File: src/rtl/ir_tx_scheduler.sv
// ir_tx_scheduler: two-requester round-robin IR frame scheduler.
// Sequences leader mark/space, 8 pulse-distance data bits (LSB first),
// a stop mark and an inter-frame gap, and gates its own carrier onto
// the LED drive pin. All outputs are registered.
module ir_tx_scheduler #(
  parameter int unsigned CAR_P0     = 32'd800,
  parameter int unsigned CAR_P1     = 32'd600,
  parameter int unsigned CAR_P2     = 32'd400,
  parameter int unsigned LEAD_MARK  = 32'd243000,
  parameter int unsigned LEAD_SPACE = 32'd121500,
  parameter int unsigned BIT_MARK   = 32'd15120,
  parameter int unsigned ZERO_SPACE = 32'd15120,
  parameter int unsigned ONE_SPACE  = 32'd45360,
  parameter int unsigned GAP        = 32'd1080000
) (
  input  logic       clk,
  input  logic       rst,
  input  logic [1:0] req,
  input  logic [7:0] code0,
  input  logic [7:0] code1,
  input  logic [1:0] sel0,
  input  logic [1:0] sel1,
  input  logic       abort,
  output logic [1:0] ack,
  output logic       busy,
  output logic       done,
  output logic       TX_RX_signal
);

  typedef enum logic [2:0] {
    IDLE   = 3'd0,
    LMARK  = 3'd1,
    LSPACE = 3'd2,
    BMARK  = 3'd3,
    BSPACE = 3'd4,
    SMARK  = 3'd5,
    GAPW   = 3'd6
  } state_t;

  state_t      state_r, state_s;
  logic [31:0] dur_r, dur_s;
  logic [31:0] car_r, car_s;
  logic [2:0]  idx_r, idx_s;
  logic [7:0]  code_r, code_s;
  logic [1:0]  sel_r, sel_s;
  logic        rr_last_r, rr_last_s;
  logic [1:0]  ack_s;
  logic        busy_s, done_s, tx_s;
  logic [31:0] len_s, per_s, half_s;
  logic        last_s, is_mark_s, abort_hit_s, grant_s;

  // Carrier period for a select code; select 3 shares the fastest carrier.
  function automatic logic [31:0] car_period(input logic [1:0] sel);
    case (sel)
      2'd0:    car_period = CAR_P0;
      2'd1:    car_period = CAR_P1;
      default: car_period = CAR_P2;
    endcase
  endfunction

  assign per_s       = car_period(sel_r);
  assign half_s      = per_s >> 1;
  assign is_mark_s   = (state_r == LMARK) || (state_r == BMARK) || (state_r == SMARK);
  assign abort_hit_s = abort && (state_r != IDLE) && (state_r != GAPW);
  assign last_s      = (dur_r == (len_s - 32'd1));
  // Lone requester wins outright; on a tie the one not served last wins.
  assign grant_s     = (req == 2'b10) ? 1'b1 : ((req == 2'b11) ? ~rr_last_r : 1'b0);

  // Length of the current timed state; the space after a bit depends on that bit.
  always_comb begin
    case (state_r)
      LMARK:        len_s = LEAD_MARK;
      LSPACE:       len_s = LEAD_SPACE;
      BMARK, SMARK: len_s = BIT_MARK;
      BSPACE:       len_s = code_r[idx_r] ? ONE_SPACE : ZERO_SPACE;
      GAPW:         len_s = GAP;
      default:      len_s = 32'd1;
    endcase
  end

  // State register plus registered outputs; reset puts everything idle.
  always_ff @(posedge clk or negedge rst) begin
    if (!rst) begin
      state_r      <= IDLE;
      dur_r        <= 32'd0;
      car_r        <= 32'd0;
      idx_r        <= 3'd0;
      code_r       <= 8'd0;
      sel_r        <= 2'd0;
      rr_last_r    <= 1'b1;
      ack          <= 2'b00;
      busy         <= 1'b0;
      done         <= 1'b0;
      TX_RX_signal <= 1'b0;
    end else begin
      state_r      <= state_s;
      dur_r        <= dur_s;
      car_r        <= car_s;
      idx_r        <= idx_s;
      code_r       <= code_s;
      sel_r        <= sel_s;
      rr_last_r    <= rr_last_s;
      ack          <= ack_s;
      busy         <= busy_s;
      done         <= done_s;
      TX_RX_signal <= tx_s;
    end
  end

  // Next-state logic: grant, timed-state advance, carrier wrap and abort.
  always_comb begin
    state_s   = state_r;
    dur_s     = dur_r;
    car_s     = car_r;
    idx_s     = idx_r;
    code_s    = code_r;
    sel_s     = sel_r;
    rr_last_s = rr_last_r;
    if (abort_hit_s) begin
      state_s = GAPW;
      dur_s   = 32'd0;
      car_s   = 32'd0;
      idx_s   = 3'd0;
    end else if (state_r == IDLE) begin
      if (req != 2'b00) begin
        state_s   = LMARK;
        dur_s     = 32'd0;
        car_s     = 32'd0;
        idx_s     = 3'd0;
        code_s    = grant_s ? code1 : code0;
        sel_s     = grant_s ? sel1 : sel0;
        rr_last_s = grant_s;
      end else begin
        state_s = IDLE;
      end
    end else if (last_s) begin
      dur_s = 32'd0;
      car_s = 32'd0;
      case (state_r)
        LMARK:   state_s = LSPACE;
        LSPACE:  state_s = BMARK;
        BMARK:   state_s = BSPACE;
        BSPACE:  begin
          state_s = (idx_r < 3'd7) ? BMARK : SMARK;
          idx_s   = idx_r + 3'd1;
        end
        SMARK:   state_s = GAPW;
        GAPW:    state_s = IDLE;
        default: state_s = IDLE;
      endcase
    end else begin
      dur_s = dur_r + 32'd1;
      if (is_mark_s) begin
        car_s = (car_r == (per_s - 32'd1)) ? 32'd0 : (car_r + 32'd1);
      end else begin
        car_s = 32'd0;
      end
    end
  end

  // Output values for the next cycle: ack/done pulses, busy, gated carrier.
  always_comb begin
    ack_s = 2'b00;
    if ((state_r == IDLE) && (req != 2'b00)) begin
      ack_s[grant_s] = 1'b1;
    end else begin
      ack_s = 2'b00;
    end
    done_s = (state_r == SMARK) && last_s && !abort_hit_s;
    busy_s = (state_s != IDLE);
    tx_s   = !abort_hit_s && is_mark_s && (car_r < half_s);
  end

endmodule

File: config.mk
export PLATFORM = asap7
export DESIGN_NAME = ir_tx_scheduler
export DESIGN_NICKNAME = d
export VERILOG_FILES = /design/src/rtl/ir_tx_scheduler.sv
export SDC_FILE = /design/constraint.sdc
export NUM_CORES = 1
export LEC_CHECK = 0
export ABC_CLOCK_PERIOD_IN_PS = 710
export BUFFER_PORTS_ARGS = -buffer_cell BUFx4_ASAP7_75t_R
export CAP_MARGIN = 5
export CELL_PAD_IN_SITES_DETAIL_PLACEMENT = 0
export CELL_PAD_IN_SITES_GLOBAL_PLACEMENT = 1
export CORE_MARGIN = 1
export CORE_UTILIZATION = 35
export CORNER = BC
export CTS_BUF_LIST = BUFx4_ASAP7_75t_R BUFx8_ASAP7_75t_R
export DETAILED_ROUTE_END_ITERATION = 10
export PLACE_DENSITY_LB_ADDON = 0.1
export REMOVE_ABC_BUFFERS = 1
export SYNTH_ARGS = -nofsm -noshare
export SYNTH_HDL_FRONTEND = slang
export SYNTH_SLANG_ARGS = --single-unit
File: constraint.sdc
# times in ps, capacitances in fF
create_clock -name clk -period 710 [get_ports clk]
set_input_delay 106.5 -clock clk [delete_from_list [all_inputs] [get_ports clk]]
set_output_delay 106.5 -clock clk [all_outputs]
set_load 0.5 [all_outputs]
==> impl_results.md <==
* Proportion of layout cells with a drive suffix above 1 at 0.2454
* Power share of the sequential group at 0.403
* Clock share of power at 0.324
* Clock tree from TritonCTS: built
* Setup ws final at 282.5 ps
* Tcrit/Tclk final at 0.6021
* Routed WL per cell at 2.077 µm
* Total GRT Usage at 0.06916
* P&R area growth vs syn at 12.08%
* WP data required at 756 ps
* Max cap viols at 0
* Yosys warns at 1
* Fin nets at 676
* Mapped Avg Cell Area at 0.1407 µm²
* Crit-path slowest cell: DFFASRHQNx1
* First-pass detailed-route iteration total at 4
* Cell Rows at 54
* Leakage at 42.96 nW
* Vias/cell at 7.123
* Final hold violations at 0
* Clock root cell: BUFx4
* Total DRC errors in the routed layout at 0
* RSZ-0062 raised after global routing: false
* Kind of critical path: register to register
* Fin area at 87.38 µm²
* Post-synth ARST share at 1.000
* Ant. Diodes at 0
* Die Y at 16.92 µm
* Worst skew pair latency at 50 ps
* Min-delay worst type: register to register
* Vias in the first global route at 5,084
* Area post-placement at 85.51 µm²
* FF+latch count, synth at 86
* Status: complete, no violations
* Die span in x at 16.92 µm
* I/O pins at 30
* Maximum number of pins on one net before global-route repair at 87
* Fin Setup TNS at 0 ps
* Yosys cell types at 36
* Fillers at 1,128
* Clock Skew at 4.142 ps
* Die area at 286.4 µm²
* Remaining global-route overflow at 0
* Sw Pwr at 0.1316 mW
* Area occupied by multi-input gates at 41.12 µm²
* Maximum VDD drop at 1.189 mV
* H-tree levels at 3
* Crit-path cells: INVx1, OR4x1, AO32x1, OR4x1, OR5x1, OR5x1, NAND2x2, OAI21x1, AND2x2
* Routed Antenna Nets at 0
* Initial Utilization at 0.3601
* Clock-pin slew on the worst setup and hold paths at 21 ps
* Power Dens Cells at 4058 nW/µm²
* Most frequent cells after synthesis: 86 x DFFASRHQNx1, 51 x AND3x1, 44 x INVx1, 43 x NAND2x1, 43 x OR3x1
* CP Launch Type: register
* Top-area cell type share of the netlist area at 0.4182
* Post-Syn Area at 77.96 µm²
* # port buffers at 29
* Worst-path fanout max at 21
* Slew @ Worst Pin at 185.8 ps
* CP max stage delay at 95 ps
* Final setup viols at 0
* Overall Power at 0.3546 mW
* CTS Buf Count at 9
* Placement Setup Slack at 289.6 ps
* Seq/Total Area, Yosys at 0.4182
* Area leader, netlist: DFFASRHQNx1
* Count leader, synth: DFFASRHQNx1
* Data arrival, critical path at 473 ps
* Comb pwr share at 0.273
* # hold bufs at CTS at 0
* Detailed Route WL at 1587 µm
* Routed via count at 5,442
* Worst slew margin at 0.4193
* CP Capture Type: register
* Switching Fraction at 0.3711
* Post-CTS setup buffers at 0
* Hpwl dp at 1126 µm
* Int Pwr at 0.2230 mW
* CTS sink cnt at 86
* Area contributors post-synth: DFFASRHQNx1 42%, AND3x1 5.7%, NAND2x1 4.8%, OR3x1 4.8%, NOR2x1 3.5%
* Tmin final at 427.5 ps
* Register Area at 32.60 µm²
* Resized cells post-CTS at 0
* Fmax at 2.339 GHz
* Cells after Synth at 554
* Number of DRC markers after the initial detailed-route iteration at 148
* Primary FF master, synth: DFFASRHQNx1
* Final Slew Violations at 0
* First-pass GRT wire length at 2559 µm
* RePlAce Congestion at 0.5341
* Core Region at 216.5 µm²
* Clk buf depth at 2
[sequential cells by signal (all words and copies together), names as in the netlist]
| name | flops |
|---|---|
| done | 1 |
| busy | 1 |
| dur_r | 32 |
| car_r | 32 |
| state_r | 3 |
| ack | 2 |
| sel_r | 2 |
| code_r | 8 |
| rr_last_r | 1 |
| TX_RX_signal | 1 |
| idx_r | 3 |
[through the flow]
stage            util  std cells  hold WS (ps)
6_report       0.4036        764         46.32
5_1_grt        0.4036        764         48.63
4_1_cts        0.4036        764         46.43
3_5_place_dp   0.3949        748         46.06
3_3_place_gp   0.3949        748         45.69
2_1_floorplan       -        611         43.72
[worst paths after layout]
| path | cells past startpoint | end | start | slack [ps] |
|---|---|---|---|---|
| min reg2reg | 1 | car_r[14]$_DFFE_PN0P_ | car_r[14]$_DFFE_PN0P_ | 46 |
| min | 1 | car_r[14]$_DFFE_PN0P_ | car_r[14]$_DFFE_PN0P_ | 46 |
| max | 9 | car_r[24]$_DFFE_PN0P_ | state_r[0]$_DFF_PN0_ | 282 |
| max in group asynchronous | 1 | rr_last_r$_DFFE_PN1P_ | rst | 557 |
| max reg2reg | 9 | car_r[24]$_DFFE_PN0P_ | state_r[0]$_DFF_PN0_ | 282 |
| min in group asynchronous | 1 | car_r[23]$_DFFE_PN0P_ | rst | 77 |
[critical path: cells and delay by family (launching register included)]
kind	cells	cell delay (ps)
buffers and inverters	1	41
DFF	1	95
AOI/OAI and AO/OA	2	67
and+or+nand+nor	6	210
[power groups by stage]
stage	combinational, mW	clock, mW	sequential (mW)
2_1_floorplan	0.0811	0	0.144
3_3_place_gp	0.0964	0	0.147
3_5_place_dp	0.0968	0	0.147
4_1_cts	0.0970	0.118	0.143
5_1_grt	0.101	0.123	0.144
6_report	0.0967	0.115	0.143
[layout by cell type, fill, tap and decap left out, drive strengths merged, types with 4 or more instances in the layout]
cell type / netlist / layout
AND2: 30 / 30
AND3: 52 / 52
AND4: 14 / 14
AND5: 5 / 5
AO21: 19 / 19
AO221: 7 / 7
AO222: 10 / 10
AO32: 4 / 4
AOI21: 6 / 6
AOI211: 8 / 8
BUF: 28 / 41
DFFASRHQN: 86 / 86
INV: 44 / 47
NAND2: 44 / 44
NOR2: 31 / 31
OA21: 21 / 21
OA211: 12 / 12
OAI21: 23 / 23
OR2: 20 / 20
OR3: 43 / 43
OR4: 10 / 10
OR5: 8 / 8
TIEHI: 1 / 86
XNOR2: 4 / 4
XOR2: 16 / 16
[per-layer routing]
metal | track usage | routed length [µm] | up-vias
M2 | 0.1826 | 751 | 3133
M6 | 0 | 0 | 0
M5 | 0.01722 | 23 | 0
M4 | 0.01471 | 93 | 19
M1 | - | - | 2077
M7 | 0 | 0 | -
M3 | 0.1253 | 718 | 213
[final cells by class]
cell class	instances	area share
Clock buffer	12	0.01485
Clock inverter	4	0.006508
Inverter	44	0.02203
Multi-Input combinational cell	395	0.4705
Sequential cell	86	0.3731
Tap cell	108	0.03604
Tie cell	86	0.04305
Timing Repair Buffer	29	0.03387
[logic make-up (layout without fill, tap and decap cells)]
family / after synthesis / count (layout) / share of synthesized area
compound gates: 114 / 114 / 0.1786
xor+xnor: 20 / 20 / 0.04114
simple gates: 261 / 261 / 0.3076
flops: 86 / 86 / 0.4182
buf+inv: 72 / 89 / 0.05386
other cells: 1 / 86 / 0.0005611
No activity file was read; power rests on OpenSTA's default activity.
